<file path="src/rtl/lfsr_gen_pkg.sv">
// Shared constants and configuration type for the lfsr_gen pseudo-random source.
// Instantiators pick taps/seeds from here so every LFSR in the block agrees.
package lfsr_gen_pkg;

  localparam logic [15:0] LFSR16_TAPS   = 16'hB400;
  localparam logic [15:0] LFSR16_INIT_A = 16'he45b;
  localparam logic [15:0] LFSR16_INIT_B = 16'hbeef;

  typedef struct packed {
    int unsigned width;
    logic [31:0] taps;
    int unsigned out_w;
  } lfsr_cfg_t;

  localparam lfsr_cfg_t LFSR16_CFG_DEFAULT = '{
    width: 16,
    taps:  {16'h0000, LFSR16_TAPS},
    out_w: 6
  };

endpackage

</file>
<file path="src/rtl/lfsr_gen_step.sv">
// Combinational word generator: unrolls OUT_W Fibonacci steps of a WIDTH-bit LFSR.
// The first feedback bit produced lands in the word MSB.
module lfsr_gen_step
  import lfsr_gen_pkg::*;
#(
  parameter int unsigned      WIDTH = 16,
  parameter logic [WIDTH-1:0] TAPS  = WIDTH'(LFSR16_TAPS),
  parameter int unsigned      OUT_W = 6
) (
  input  logic [WIDTH-1:0] state_i,
  output logic [WIDTH-1:0] next_state_o,
  output logic [OUT_W-1:0] word_o
);

  logic [WIDTH-1:0] s;
  logic             fb;

  always_comb begin
    s      = state_i;
    fb     = 1'b0;
    word_o = '0;
    for (int i = 0; i < int'(OUT_W); i++) begin
      fb                = ^(s & TAPS);
      word_o[OUT_W-1-i] = fb;
      s                 = {s[WIDTH-2:0], fb};
    end
    next_state_o = s;
  end

endmodule

</file>
<file path="src/rtl/lfsr_gen.sv">
// Multi-bit LFSR source with a valid/ready output register and runtime reseeding.
// Define LFSR_GEN_STEPCNT_EN to build the 32-bit accepted-word counter on step_cnt.
module lfsr_gen
  import lfsr_gen_pkg::*;
#(
  parameter int unsigned      WIDTH   = 16,
  parameter logic [WIDTH-1:0] TAPS    = WIDTH'(LFSR16_TAPS),
  parameter int unsigned      OUT_W   = 6,
  parameter logic [WIDTH-1:0] INITVAL = WIDTH'(LFSR16_INIT_A)
) (
  input  logic             clk,
  input  logic             rst,
  input  logic             seed_valid,
  input  logic [WIDTH-1:0] seed_data,
  output logic [OUT_W-1:0] out_data,
  output logic             out_valid,
  input  logic             out_ready,
  output logic             zero_seed,
  output logic [31:0]      step_cnt
);

  logic [WIDTH-1:0] state_q, state_d, step_state;
  logic [OUT_W-1:0] out_data_q, out_data_d, step_word;
  logic             out_valid_q, out_valid_d;
  logic             zero_seed_q, zero_seed_d;
  logic             gen_en;

  lfsr_gen_step #(
    .WIDTH (WIDTH),
    .TAPS  (TAPS),
    .OUT_W (OUT_W)
  ) u_step (
    .state_i      (state_q),
    .next_state_o (step_state),
    .word_o       (step_word)
  );

  // A word is produced whenever the output register is empty or being drained.
  assign gen_en = !out_valid_q || out_ready;

  always_comb begin
    state_d     = state_q;
    out_data_d  = out_data_q;
    out_valid_d = out_valid_q;
    zero_seed_d = zero_seed_q;
    if (seed_valid) begin
      out_valid_d = 1'b0;
      if (seed_data == '0) begin
        state_d     = INITVAL;
        zero_seed_d = 1'b1;
      end else begin
        state_d = seed_data;
      end
    end else if (gen_en) begin
      state_d     = step_state;
      out_data_d  = step_word;
      out_valid_d = 1'b1;
    end
  end

  always_ff @(posedge clk) begin
    if (rst) begin
      state_q     <= INITVAL;
      out_data_q  <= '0;
      out_valid_q <= 1'b0;
      zero_seed_q <= 1'b0;
    end else begin
      state_q     <= state_d;
      out_data_q  <= out_data_d;
      out_valid_q <= out_valid_d;
      zero_seed_q <= zero_seed_d;
    end
  end

  assign out_data  = out_data_q;
  assign out_valid = out_valid_q;
  assign zero_seed = zero_seed_q;

`ifdef LFSR_GEN_STEPCNT_EN
  logic [31:0] step_cnt_q, step_cnt_d;

  // A handshake completing alongside a seed load still counts.
  always_comb step_cnt_d = step_cnt_q + 32'(out_valid_q & out_ready);

  always_ff @(posedge clk) begin
    if (rst) step_cnt_q <= '0;
    else     step_cnt_q <= step_cnt_d;
  end

  assign step_cnt = step_cnt_q;
`else
  assign step_cnt = '0;
`endif

endmodule

</file>
<file path="config.mk">
export PLATFORM = ihp-sg13g2
export DESIGN_NAME = lfsr_gen
export DESIGN_NICKNAME = d
export VERILOG_FILES = /design/src/rtl/lfsr_gen_pkg.sv /design/src/rtl/lfsr_gen_step.sv /design/src/rtl/lfsr_gen.sv
export SDC_FILE = /design/constraint.sdc
export NUM_CORES = 1
export LEC_CHECK = 0
export BUFFER_PORTS_ARGS = -buffer_cell sg13g2_buf_2
export CORE_ASPECT_RATIO = 0.75
export CORE_MARGIN = 20
export CORE_UTILIZATION = 51
export CTS_CLUSTER_DIAMETER = 50
export DETAILED_ROUTE_END_ITERATION = 8
export GPL_ROUTABILITY_DRIVEN = 0
export PLACE_DENSITY = 0.9
export SLEW_MARGIN = 5
export SYNTH_ARGS = -nofsm -noshare
export SYNTH_HDL_FRONTEND = slang
export SYNTH_SLANG_ARGS = --single-unit
</file>
<file path="constraint.sdc">
create_clock -name clk -period 1 [get_ports clk]
set_clock_uncertainty 0.05 [all_clocks]
set_input_delay 0 -clock clk [delete_from_list [all_inputs] [get_ports clk]]
set_output_delay 0 -clock clk [all_outputs]
set_load 0.05 [all_outputs]
</file>
==> impl_table.tex, run 1 <==
\begin{tabular}{lr}
\hline
Metric & Value \\
\hline
\multicolumn{2}{l}{\textbf{Route}} \\
First drt pass iteration count & 4 \\
Vias per std cell & 5.02 \\
Average routed wire per standard cell & 22.8 um \\
Antenna Violating Nets Remaining & 0 \\
Vias post-DR & 1304 \\
Violation count after the first detailed-route iteration & 85 \\
Residual DRC & 0 \\
Total wirelength of the detailed-routed design & 5930 um \\
\multicolumn{2}{l}{\textbf{Hold path}} \\
Worst hold path type & input pin to register \\
\multicolumn{2}{l}{\textbf{Setup path}} \\
Category of the critical setup timing path & register to register \\
Delay-heaviest family, CP & XOR/XNOR gates \\
Crit path max fanout & 3 \\
Slack of the worst reg-to-reg path & 0.06 ns \\
Ordered list of cells on the worst path & xor2\_1 -> xnor2\_1 -> a21oi\_1 -> o21ai\_1 \\
Worst Path Arrival & 0.95 ns \\
Critical path endpoint category & register \\
Worst Path Buf+Inv & 0 \\
CP max-delay cell & sg13g2\_dfrbpq\_1 \\
Worst setup SP type & register \\
Worst endpoint required time & 1.01 ns \\
Critical path's largest stage delay & 0.24 ns \\
\multicolumn{2}{l}{\textbf{Floorplan}} \\
Core Area & 5080 um2 \\
Starting utilization of the core area & 53.5\% \\
Die ar. & 12800 um2 \\
Die W & 124 um \\
Io pins & 60 \\
TAP cells & 0 \\
Height of the chip & 103 um \\
Number of core rows & 16 \\
\multicolumn{2}{l}{\textbf{CTS}} \\
CTS clock-pin slew for the worst setup and hold paths & 0.04 ns \\
Clk Latency, worst-skew pair & 0.20 ns \\
Buffers inserted during post-CTS setup optimization & 0 \\
Clk sinks & 24 \\
Root buffer selected by CTS & sg13g2\_buf\_4 \\
Largest buffer count on any clock path & 2 \\
H-tree depth reported by CTS & 2 \\
CTS tree & done \\
TritonCTS Buffers & 5 \\
\multicolumn{2}{l}{\textbf{Logic synthesis}} \\
Most frequent cells after synthesis & sg13g2\_buf\_1, sg13g2\_nor2\_1, sg13g2\_dfrbpq\_1 \\
Most common cell in the synthesized netlist & sg13g2\_buf\_1 \\
Gate Count Post-Synth & 191 \\
Count of state elements after synthesis & 24 \\
Largest cells by area after synthesis & sg13g2\_dfrbpq\_1, sg13g2\_buf\_1, sg13g2\_nor2\_1, sg13g2\_xnor2\_1, sg13g2\_o21ai\_1 \\
Synthesized area per cell & 14.2 um2 \\
Synthesized area & 2720 um2 \\
Warnings from Yosys & 1 \\
Largest area contributor in the synthesized netlist & sg13g2\_dfrbpq\_1 \\
Portion of the post-synthesis area used by sequential elements & 43.3\% \\
Post-synth top area share & 43.3\% \\
Number of distinct library cell variants in the gate-level netlist after synthesis & 23 \\
Flip-flop cell with the highest count after synthesis & sg13g2\_dfrbpq\_1 \\
\multicolumn{2}{l}{\textbf{Power and ir drop}} \\
Leakage power total & 0.123 uW \\
PD cells & 696 nW/um2 \\
Worst ir drop on vdd & 3880 uV \\
\multicolumn{2}{l}{\textbf{Finish}} \\
Combined flip-flop and latch cell area & 1180 um2 \\
Multi-input logic area & 1200 um2 \\
Post-layout nets & 279 \\
Final Instance Count excl. Fillers & 260 \\
Filler Cells Inserted & 258 \\
Final Core Density & 66.4\% \\
Area Overhead vs Synth & 24.2\% \\
Fraction of layout instances using a drive strength above 1 & 18.1\% \\
ANT cells & 0 \\
\multicolumn{2}{l}{\textbf{STA}} \\
Final setup fails & 0 \\
Remaining max-slew budget at the tightest pin & 90.0\% \\
Fin. Hold Viols & 0 \\
Pins over their fanout limit & 0 \\
RSZ-0062 raised after global routing & true \\
Count of final max-slew check failures & 0 \\
Accumulated negative setup slack & 0 ns \\
Fraction of the cycle the final worst path needs & 94.5\% \\
Tightest Pin Transition & 0.250 ns \\
Max Freq & 1060 MHz \\
Hold Slack & 0.0154 ns \\
Crit path time final & 0.945 ns \\
\multicolumn{2}{l}{\textbf{GRT}} \\
Total global routing overflow & 0 \\
First-pass GRT wire length & 9300 um \\
Maximum number of pins on one net before global-route repair & 9 \\
Total global routing track utilization & 6.63\% \\
Antenna violations before repair & 0 \\
Vias in the first global route & 1372 \\
\multicolumn{2}{l}{\textbf{Place}} \\
Port Buffer Count & 27 \\
Detailed Place HPWL & 4910 um \\
Inst Count DP & 248 \\
\multicolumn{2}{l}{\textbf{Outcome}} \\
Run status & finished, final reports clean \\
\multicolumn{2}{l}{\textbf{Run}} \\
\# Max-Cap Violations & 0 \\
\hline
\end{tabular}
[per-layer routing]
layer	track usage, %	vias to the layer above	wire (um)
Metal3	10.2	36	2540
Metal5	0	-	0
Metal4	0.148	0	132
Metal2	17.1	569	3260
Metal1	-	699	-
[report_power, final]
part / internal (uW) / switching [uW]
registers: 1370 / 41.8
logic: 163 / 345
clock network: 218 / 211
[repair_timing]
item | 4_1_cts | 5_1_grt
gates resized for setup | 0 | 6
hold buffers | 4 | 0
setup endpoints to repair | 0 | 15
hold endpoints to repair | 4 | 0
[area by class of cell]
class,count,share of cell area (%)
Tie cell,56,12.0
Sequential cell,24,35.1
Timing Repair Buffer,47,13.4
Multi-Input combinational cell,118,35.5
Clock buffer,8,2.80
Inverter,7,1.13
[tightest hold or removal path, delay by kind of cell]
kind / cells / cell delay, ns
AO/OA/AOI/OAI: 1 / 0.05
buffers and inverters: 1 / 0.06
AND/OR/NAND/NOR: 2 / 0.12
[layout by cell type, fill, tap and decap left out, drive strengths merged, types with 2 or more instances in the layout]
cell type    netlist  final
dfrbpq            24     24
mux2               5      5
xnor2             12     12
buf               40     51
or4                3      3
tiehi              1     24
nor3              11     11
nor2              29     29
a22oi              5      5
xor2               3      3
a21oi             14     14
o21ai             17     17
dlygate4sd3        0      4
tielo              1     32
nand3              2      2
inv                7      7
nand2b            12     12
and2               2      2
[sequential cells by signal, indices dropped and copies added (netlist names)]
signal     cells
state_q       16
out_data       6
out_valid      1
zero_seed      1
[worst paths after layout]
path / to / depth (start not counted) / start
worst max register to register: state_q[5] / 4 / state_q[12]
worst max-delay path: state_q[5] / 4 / state_q[12]
worst min-delay path: state_q[9] / 4 / seed_data[9]
worst min register to register: zero_seed / 2 / zero_seed
[logic make-up after synthesis]
| logic type | synth area share (%) |
|---|---|
| and+or+nand+nor | 20.1 |
| buffers and inverters | 12.2 |
| AOI/OAI and AO/OA | 12.6 |
| DFF | 43.3 |
| xor gates and xnor gates | 8.02 |
| muxes | 3.34 |
| other | 0.534 |
[per-stage QoR]
step | area [um2] | setup WS (ns) | power, uW
2_1_floorplan | 3110 | 0.00888 | 1810
3_3_place_gp | 3200 | 0.0590 | 1900
3_5_place_dp | 3200 | 0.0208 | 1910
4_1_cts | 3360 | 0.0112 | 2350
5_1_grt | 3370 | -0.00843 | 2440
6_report | 3370 | 0.0551 | 2350
Power figures use the tool's default switching activity.
==> run 2: changes to the inputs <==
--- a/config.mk
+++ b/config.mk
@@ -8,12 +8,15 @@
 export BUFFER_PORTS_ARGS = -buffer_cell sg13g2_buf_2
 export CORE_ASPECT_RATIO = 0.75
 export CORE_MARGIN = 20
-export CORE_UTILIZATION = 51
+export CORE_UTILIZATION = 52
 export CTS_CLUSTER_DIAMETER = 50
+export CTS_CLUSTER_SIZE = 4
 export DETAILED_ROUTE_END_ITERATION = 8
 export GPL_ROUTABILITY_DRIVEN = 0
-export PLACE_DENSITY = 0.9
+export PLACE_DENSITY = 0.91
+export SKIP_CTS_REPAIR_TIMING = 1
 export SLEW_MARGIN = 5
 export SYNTH_ARGS = -nofsm -noshare
 export SYNTH_HDL_FRONTEND = slang
+export SYNTH_HIERARCHICAL = 1
 export SYNTH_SLANG_ARGS = --single-unit
==> impl_table.tex, run 2 <==
\begin{tabular}{lr}
\hline
Metric & Value \\
\hline
\multicolumn{2}{l}{\textbf{Finish}} \\
Filler Cells Inserted & 264 (+2.3\%) \\
Final Instance Count excl. Fillers & 253 (-2.7\%) \\
Register with the most flip-flops & state\_q \\
Final instance area & 3390 um2 (+0.59\%) \\
Fraction of layout instances using a drive strength above 1 & 19.4\% (+1.3 points) \\
ANT cells & 0 (unchanged) \\
Area Overhead vs Synth & 19.0\% \\
Leading cell types in the layout, fill and taps excluded & sg13g2\_tielo, sg13g2\_buf\_2, sg13g2\_tiehi \\
Commonest non-fill, non-tap cell in the layout & sg13g2\_tielo \\
Post-layout nets & 272 (-2.5\%) \\
Number of flip-flops in the largest register & 16 (unchanged) \\
\multicolumn{2}{l}{\textbf{Route}} \\
Average routed wire per standard cell & 23.6 um (+3.5\%) \\
First drt pass iteration count & 4 (unchanged) \\
Top routing layer in use & Metal5 \\
Metal4 Routed Length & 136 um (+3.0\%) \\
Residual DRC & 0 (unchanged) \\
Total wirelength of the detailed-routed design & 5970 um (+0.69\%) \\
Antenna Violating Nets Remaining & 0 (unchanged) \\
Metal3 routed wirelength & 2230 um (-12\%) \\
WL Metal2 & 3560 um (+8.9\%) \\
Vias post-DR & 1245 (-4.5\%) \\
Vias per std cell & 4.92 (-1.9\%) \\
Violation count after the first detailed-route iteration & 97 (+14\%) \\
\multicolumn{2}{l}{\textbf{STA}} \\
Fraction of the cycle the final worst path needs & 104\% (+9.8 points) \\
Pins over their fanout limit & 0 (unchanged) \\
Tightest Pin Transition & 0.242 ns (-0.00770 ns) \\
Remaining max-slew budget at the tightest pin & 90.3\% (+0.31 points) \\
RSZ-0062 raised after global routing & true \\
Max Freq & 959 MHz (-9.4\%) \\
Final setup slack of the worst path & -0.0428 ns (-0.0978 ns) \\
Count of final max-slew check failures & 0 (unchanged) \\
Hold Slack & 0.00924 ns (-0.00613 ns) \\
Final setup fails & 4 (+4) \\
Accumulated negative setup slack & -0.0821 ns (-0.0821 ns) \\
Fin. Hold Viols & 0 (unchanged) \\
Crit path time final & 1.04 ns (+0.0978 ns) \\
\multicolumn{2}{l}{\textbf{GRT}} \\
Vias in the first global route & 1220 (-11\%) \\
First-pass GRT wire length & 8370 um (-10\%) \\
Maximum number of pins on one net before global-route repair & 9 (unchanged) \\
Total global routing overflow & 0 (unchanged) \\
Antenna violations before repair & 0 (unchanged) \\
Total global routing track utilization & 5.81\% (-0.82 points) \\
\multicolumn{2}{l}{\textbf{Outcome}} \\
Failing checks & negative setup slack \\
Run status & finished with violations \\
\multicolumn{2}{l}{\textbf{CTS}} \\
Root buffer selected by CTS & sg13g2\_buf\_4 \\
Largest buffer count on any clock path & 2 (unchanged) \\
CTS clock-pin slew for the worst setup and hold paths & 0.05 ns (about the same) \\
Clk Latency, worst-skew pair & 0.19 ns (about the same) \\
CTS tree & done \\
H-tree depth reported by CTS & 2 (unchanged) \\
TritonCTS Buffers & 5 (unchanged) \\
Clk sinks & 24 (unchanged) \\
\multicolumn{2}{l}{\textbf{Place}} \\
Detailed Place HPWL & 4670 um (-5.0\%) \\
Post-detailed-placement cell area & 3160 um2 (-1.2\%) \\
Inst Count DP & 233 (-6.0\%) \\
Setup slack after placement & -0.0282 ns (-0.0490 ns) \\
Port Buffer Count & 27 (unchanged) \\
\multicolumn{2}{l}{\textbf{Setup path}} \\
Worst endpoint required time & 1.01 ns (about the same) \\
Crit path max fanout & 3 (unchanged) \\
Worst Path Arrival & 1.05 ns (+0.10 ns) \\
Critical path endpoint category & register \\
Category of the critical setup timing path & register to register \\
Cell depth of the worst flop-to-flop path & 6 (+2) \\
Worst setup SP type & register \\
\multicolumn{2}{l}{\textbf{Run}} \\
\# Max-Cap Violations & 0 (unchanged) \\
\multicolumn{2}{l}{\textbf{Hold path}} \\
Worst hold path type & input pin to register \\
Hold Path Cell Cnt & 4 (unchanged) \\
\multicolumn{2}{l}{\textbf{Logic synthesis}} \\
Count of state elements after synthesis & 24 (unchanged) \\
Largest cells by area after synthesis & sg13g2\_dfrbpq\_1, sg13g2\_buf\_1, sg13g2\_mux2\_1, sg13g2\_nand2b\_1, sg13g2\_o21ai\_1 \\
Portion of the post-synthesis area used by sequential elements & 41.2\% (-2.1 points) \\
Gate Count Post-Synth & 195 (+2.1\%) \\
Most common cell in the synthesized netlist & sg13g2\_buf\_1 \\
Synthesized area & 2850 um2 (+5.0\%) \\
Flip-flop cell with the highest count after synthesis & sg13g2\_dfrbpq\_1 \\
Largest area contributor in the synthesized netlist & sg13g2\_dfrbpq\_1 \\
Warnings from Yosys & 4 (+3) \\
Most frequent cells after synthesis & sg13g2\_buf\_1, sg13g2\_dfrbpq\_1, sg13g2\_nand2b\_1 \\
Post-synth top area share & 41.2\% (-2.1 points) \\
Number of distinct library cell variants in the gate-level netlist after synthesis & 24 (+4.3\%) \\
Synthesized area per cell & 14.6 um2 (+2.9\%) \\
\multicolumn{2}{l}{\textbf{Power and ir drop}} \\
PD cells & 714 nW/um2 (+2.6\%) \\
Leakage power total & 0.127 uW (+3.1\%) \\
Worst ir drop on vdd & 9830 uV (+150\%) \\
\multicolumn{2}{l}{\textbf{Floorplan}} \\
Number of core rows & 16 (unchanged) \\
Io pins & 60 (unchanged) \\
Die W & 126 um (+1.0\%) \\
Starting utilization of the core area & 55.5\% (+2.0 points) \\
TAP cells & 0 (unchanged) \\
Core Area & 5140 um2 (+1.1\%) \\
Die ar. & 13100 um2 (+1.9\%) \\
Height of the chip & 104 um (+0.91\%) \\
\hline
\end{tabular}
[run 2: cell count changes after synthesis, moves of 5 or more]
cell / change
sg13g2_a22oi_1: -5
sg13g2_nand2b_1: +12
sg13g2_nand2_1: +7
sg13g2_inv_1: -5
sg13g2_o21ai_1: +6
sg13g2_nor2_1: -20
sg13g2_mux2_1: +10
sg13g2_a21oi_1: -7
sg13g2_nor3_1: -6
sg13g2_buf_1: +15
[run 2: path summary, 6_finish.rpt]
kind | start | to | slack [ns]
worst min register to register | out_data[4] | out_data[4] | 0.26
worst min-delay path | seed_data[11] | state_q[11] | 0.009
worst max register to register | state_q[10] | out_data[5] | -0.04
worst max-delay path | state_q[10] | out_data[5] | -0.04
[run 2: stage by stage]
| stage | util, % | power (uW) |
|---|---|---|
| final | 66.1 | 2420 |
| after global routing | 66.1 | 2520 |
| after CTS | 63.4 | 2370 |
| after detailed placement | 61.5 | 1950 |
| after global placement | 61.5 | 1940 |
| after floorplan | - | 1900 |
[run 2: where the power goes]
group          switching (uW)  internal, uW
logic                     367           214
clock network             207           218
registers                40.8          1380
total                     615          1810
[run 2: area by class of cell]
type / count / area (um2) / share of cell area [%]
Tie cell: 56 / 406 / 12.0
Multi-Input combinational cell: 110 / 1220 / 36.0
Clock buffer: 8 / 94.3 / 2.78
Sequential cell: 24 / 1190 / 35.1
Timing Repair Buffer: 53 / 470 / 13.8
Inverter: 2 / 10.9 / 0.321
[run 2: worst max-delay path: stages, from the launching register on]
cell             delay, ns
sg13g2_dfrbpq_2       0.21
sg13g2_xor2_1         0.16
sg13g2_buf_1          0.11
sg13g2_xnor2_1        0.12
sg13g2_buf_1          0.10
sg13g2_nand2_1        0.05
sg13g2_a21oi_1        0.10
[run 2: kinds of logic (layout without fill, tap and decap cells)]
group	after synthesis	after routing	synth area share [%]
AND/OR/NAND/NOR	52	52	16.6
other	2	56	0.509
XOR/XNOR	14	14	7.12
buffers and inverters	59	63	15.8
multiplexers	15	15	9.54
AO/OA/AOI/OAI	29	29	9.22
flip-flops	24	24	41.2
[run 2: per-layer routing]
| layer | vias up | global-route usage (%) |
|---|---|---|
| Metal5 | - | 0 |
| Metal4 | 7 | 0 |
| Metal3 | 32 | 9.05 |
| Metal2 | 540 | 15.0 |
| Metal1 | 666 | - |
==> run 3: changes to the inputs <==
--- a/config.mk
+++ b/config.mk
@@ -13,7 +13,7 @@
 export CTS_CLUSTER_SIZE = 4
 export DETAILED_ROUTE_END_ITERATION = 8
 export GPL_ROUTABILITY_DRIVEN = 0
-export PLACE_DENSITY = 0.91
+export PLACE_DENSITY = 0.82
 export SKIP_CTS_REPAIR_TIMING = 1
 export SLEW_MARGIN = 5
 export SYNTH_ARGS = -nofsm -noshare
==> impl_table.tex, run 3 (synthesis results as in run 2) <==
\begin{tabular}{lr}
\hline
Metric & Value \\
\hline
\multicolumn{2}{l}{\textbf{Finish}} \\
Number of flip-flops in the largest register & 16 (unchanged) \\
Multi-input logic area & 1210 um2 (-0.89\%) \\
Final Core Density & 65.5\% (-0.53 points) \\
Final Instance Count excl. Fillers & 252 (-0.40\%) \\
ANT cells & 0 (unchanged) \\
Combined flip-flop and latch cell area & 1190 um2 (-0.30\%) \\
Area Overhead vs Synth & 18.1\% \\
Commonest non-fill, non-tap cell in the layout & sg13g2\_tielo \\
Leading cell types in the layout, fill and taps excluded & sg13g2\_tielo, sg13g2\_buf\_2, sg13g2\_nand2b\_1, sg13g2\_tiehi \\
Post-layout nets & 271 (-0.37\%) \\
Fraction of layout instances using a drive strength above 1 & 17.1\% (-2.3 points) \\
Register with the most flip-flops & state\_q \\
Filler Cells Inserted & 289 (+9.5\%) \\
\multicolumn{2}{l}{\textbf{CTS}} \\
CTS tree & done \\
Clk sinks & 24 (unchanged) \\
CTS clock-pin slew for the worst setup and hold paths & 0.04 ns (about the same) \\
Largest buffer count on any clock path & 2 (unchanged) \\
Clk Latency, worst-skew pair & 0.20 ns (about the same) \\
Root buffer selected by CTS & sg13g2\_buf\_4 \\
H-tree depth reported by CTS & 2 (unchanged) \\
TritonCTS Buffers & 5 (unchanged) \\
\multicolumn{2}{l}{\textbf{GRT}} \\
First-pass GRT wire length & 8250 um (-1.4\%) \\
Total global routing track utilization & 5.99\% (+0.18 points) \\
Maximum number of pins on one net before global-route repair & 9 (unchanged) \\
Vias in the first global route & 1212 (-0.66\%) \\
Total global routing overflow & 0 (unchanged) \\
Antenna violations before repair & 0 (unchanged) \\
\multicolumn{2}{l}{\textbf{Route}} \\
Metal4 Routed Length & 101 um (-26\%) \\
WL Metal2 & 2930 um (-18\%) \\
Vias post-DR & 1180 (-5.2\%) \\
Residual DRC & 0 (unchanged) \\
Antenna Violating Nets Remaining & 0 (unchanged) \\
Average routed wire per standard cell & 22.1 um (-6.2\%) \\
First drt pass iteration count & 4 (unchanged) \\
Violation count after the first detailed-route iteration & 83 (-14\%) \\
Total wirelength of the detailed-routed design & 5580 um (-6.5\%) \\
Metal3 routed wirelength & 2550 um (+15\%) \\
Vias per std cell & 4.68 (-4.8\%) \\
\multicolumn{2}{l}{\textbf{Power and ir drop}} \\
Worst ir drop on vdd & 13100 uV (+33\%) \\
Leakage power total & 0.123 uW (-3.0\%) \\
Overall power consumption & 2400 uW (-0.88\%) \\
PD cells & 713 nW/um2 (about the same) \\
\multicolumn{2}{l}{\textbf{Setup path}} \\
Category of the critical setup timing path & register to register \\
Reg2reg start & state\_q[8] \\
Crit path max fanout & 4 (+1) \\
Delay-heaviest family, CP & XOR/XNOR gates \\
Slack of the worst reg-to-reg path & 0.03 ns (+0.07 ns) \\
Worst Path Buf+Inv & 0 (-2) \\
Worst Path Arrival & 1.00 ns (-0.05 ns) \\
Endpoint of the lowest-slack register-to-register path & state\_q[1] \\
Worst setup SP type & register \\
Critical path's largest stage delay & 0.22 ns (about the same) \\
Cell depth of the worst flop-to-flop path & 5 (-1) \\
CP max-delay cell & sg13g2\_dfrbpq\_2 \\
Ordered list of cells on the worst path & xor2\_1 -> xnor2\_1 -> mux2\_1 -> o21ai\_1 -> nand2b\_1 \\
Critical path endpoint category & register \\
Worst endpoint required time & 1.03 ns (+0.02 ns) \\
\multicolumn{2}{l}{\textbf{Floorplan}} \\
Die ar. & 13100 um2 (unchanged) \\
Starting utilization of the core area & 55.5\% (unchanged) \\
Height of the chip & 104 um (unchanged) \\
Io pins & 60 (unchanged) \\
Core Area & 5140 um2 (unchanged) \\
Die W & 126 um (unchanged) \\
TAP cells & 0 (unchanged) \\
Number of core rows & 16 (unchanged) \\
\multicolumn{2}{l}{\textbf{STA}} \\
Count of final max-slew check failures & 0 (unchanged) \\
Pins over their fanout limit & 0 (unchanged) \\
Final setup fails & 0 (-4) \\
Hold Slack & 0.00103 ns (-0.00821 ns) \\
Crit path time final & 0.972 ns (-0.0706 ns) \\
Max Freq & 1030 MHz (+7.3\%) \\
Tightest Pin Transition & 0.217 ns (-0.0246 ns) \\
Fin. Hold Viols & 0 (unchanged) \\
RSZ-0062 raised after global routing & true \\
Remaining max-slew budget at the tightest pin & 91.3\% (+0.98 points) \\
Fraction of the cycle the final worst path needs & 97.2\% (-7.1 points) \\
\multicolumn{2}{l}{\textbf{Outcome}} \\
Run status & finished, final reports clean \\
\multicolumn{2}{l}{\textbf{Place}} \\
Inst Count DP & 235 (+0.86\%) \\
Detailed Place HPWL & 4700 um (+0.52\%) \\
Port Buffer Count & 27 (unchanged) \\
\multicolumn{2}{l}{\textbf{Hold path}} \\
HP Start & seed\_data[5] \\
Hold Path Cell Cnt & 4 (unchanged) \\
Worst min-delay path endpoint & state\_q[5] \\
Worst hold path type & input pin to register \\
\multicolumn{2}{l}{\textbf{Run}} \\
\# Max-Cap Violations & 0 (unchanged) \\
\hline
\end{tabular}
-- run 3: cell count changes in the layout (fill, tap and decap cells not counted) --
cell / before / now
sg13g2_dfrbpq_1: 16 / 18
sg13g2_dlygate4sd3_1: 2 / 3
sg13g2_nand2b_2: 1 / 0
sg13g2_a21oi_1: 5 / 6
sg13g2_dfrbpq_2: 8 / 6
sg13g2_a21oi_2: 1 / 0
sg13g2_buf_4: 7 / 5
sg13g2_nand2b_1: 23 / 24
-- run 3: area by class of cell --
type                       instances  area share, %
timing repair buffer              52           13.6
inverter                           2          0.323
sequential                        24           35.2
clock buffer                       8           2.80
multi-input combinational        110           36.0
tie                               56           12.1
-- run 3: routing by layer --
| layer | GRT usage [%] | share of wire (%) |
|---|---|---|
| Metal2 | 14.8 | 52 |
| Metal3 | 9.81 | 46 |
| Metal5 | 0 | 0 |
| Metal4 | 0 | 1.8 |
-- run 3: worst max path at each step --
stage                    start         end  depth (start not counted)
floorplan            out_valid  state_q[3]                          6
CTS                 state_q[8]  state_q[1]                          5
global placement    state_q[9]  state_q[4]                          5
finish              state_q[8]  state_q[1]                          5
detailed placement  state_q[8]  state_q[1]                          5
global route        state_q[8]  state_q[1]                          5
-- run 3: power by group --
part	switching [uW]	internal [uW]	total (uW)
combinational	355	211	565
sequential	39.6	1370	1410
clock	205	218	423
-- run 3: stage by stage --
| stage | setup slack, ns | setup TNS [ns] | area (um2) |
|---|---|---|---|
| after CTS | -0.0655 | -0.121 | 3270 |
| after global placement | 0.00506 | 0 | 3170 |
| after floorplan | 0.0149 | 0 | 3260 |
| after global routing | -0.0311 | -0.0814 | 3370 |
| after detailed placement | -0.0401 | -0.0641 | 3170 |
| final | 0.0278 | 0 | 3370 |
-- run 3: worst min-delay path, cell delays in order --
cell and delay [ns]:
sg13g2_buf_2 0.06, sg13g2_nand2b_1 0.08, sg13g2_o21ai_1 0.04, sg13g2_nor2_1 0.03
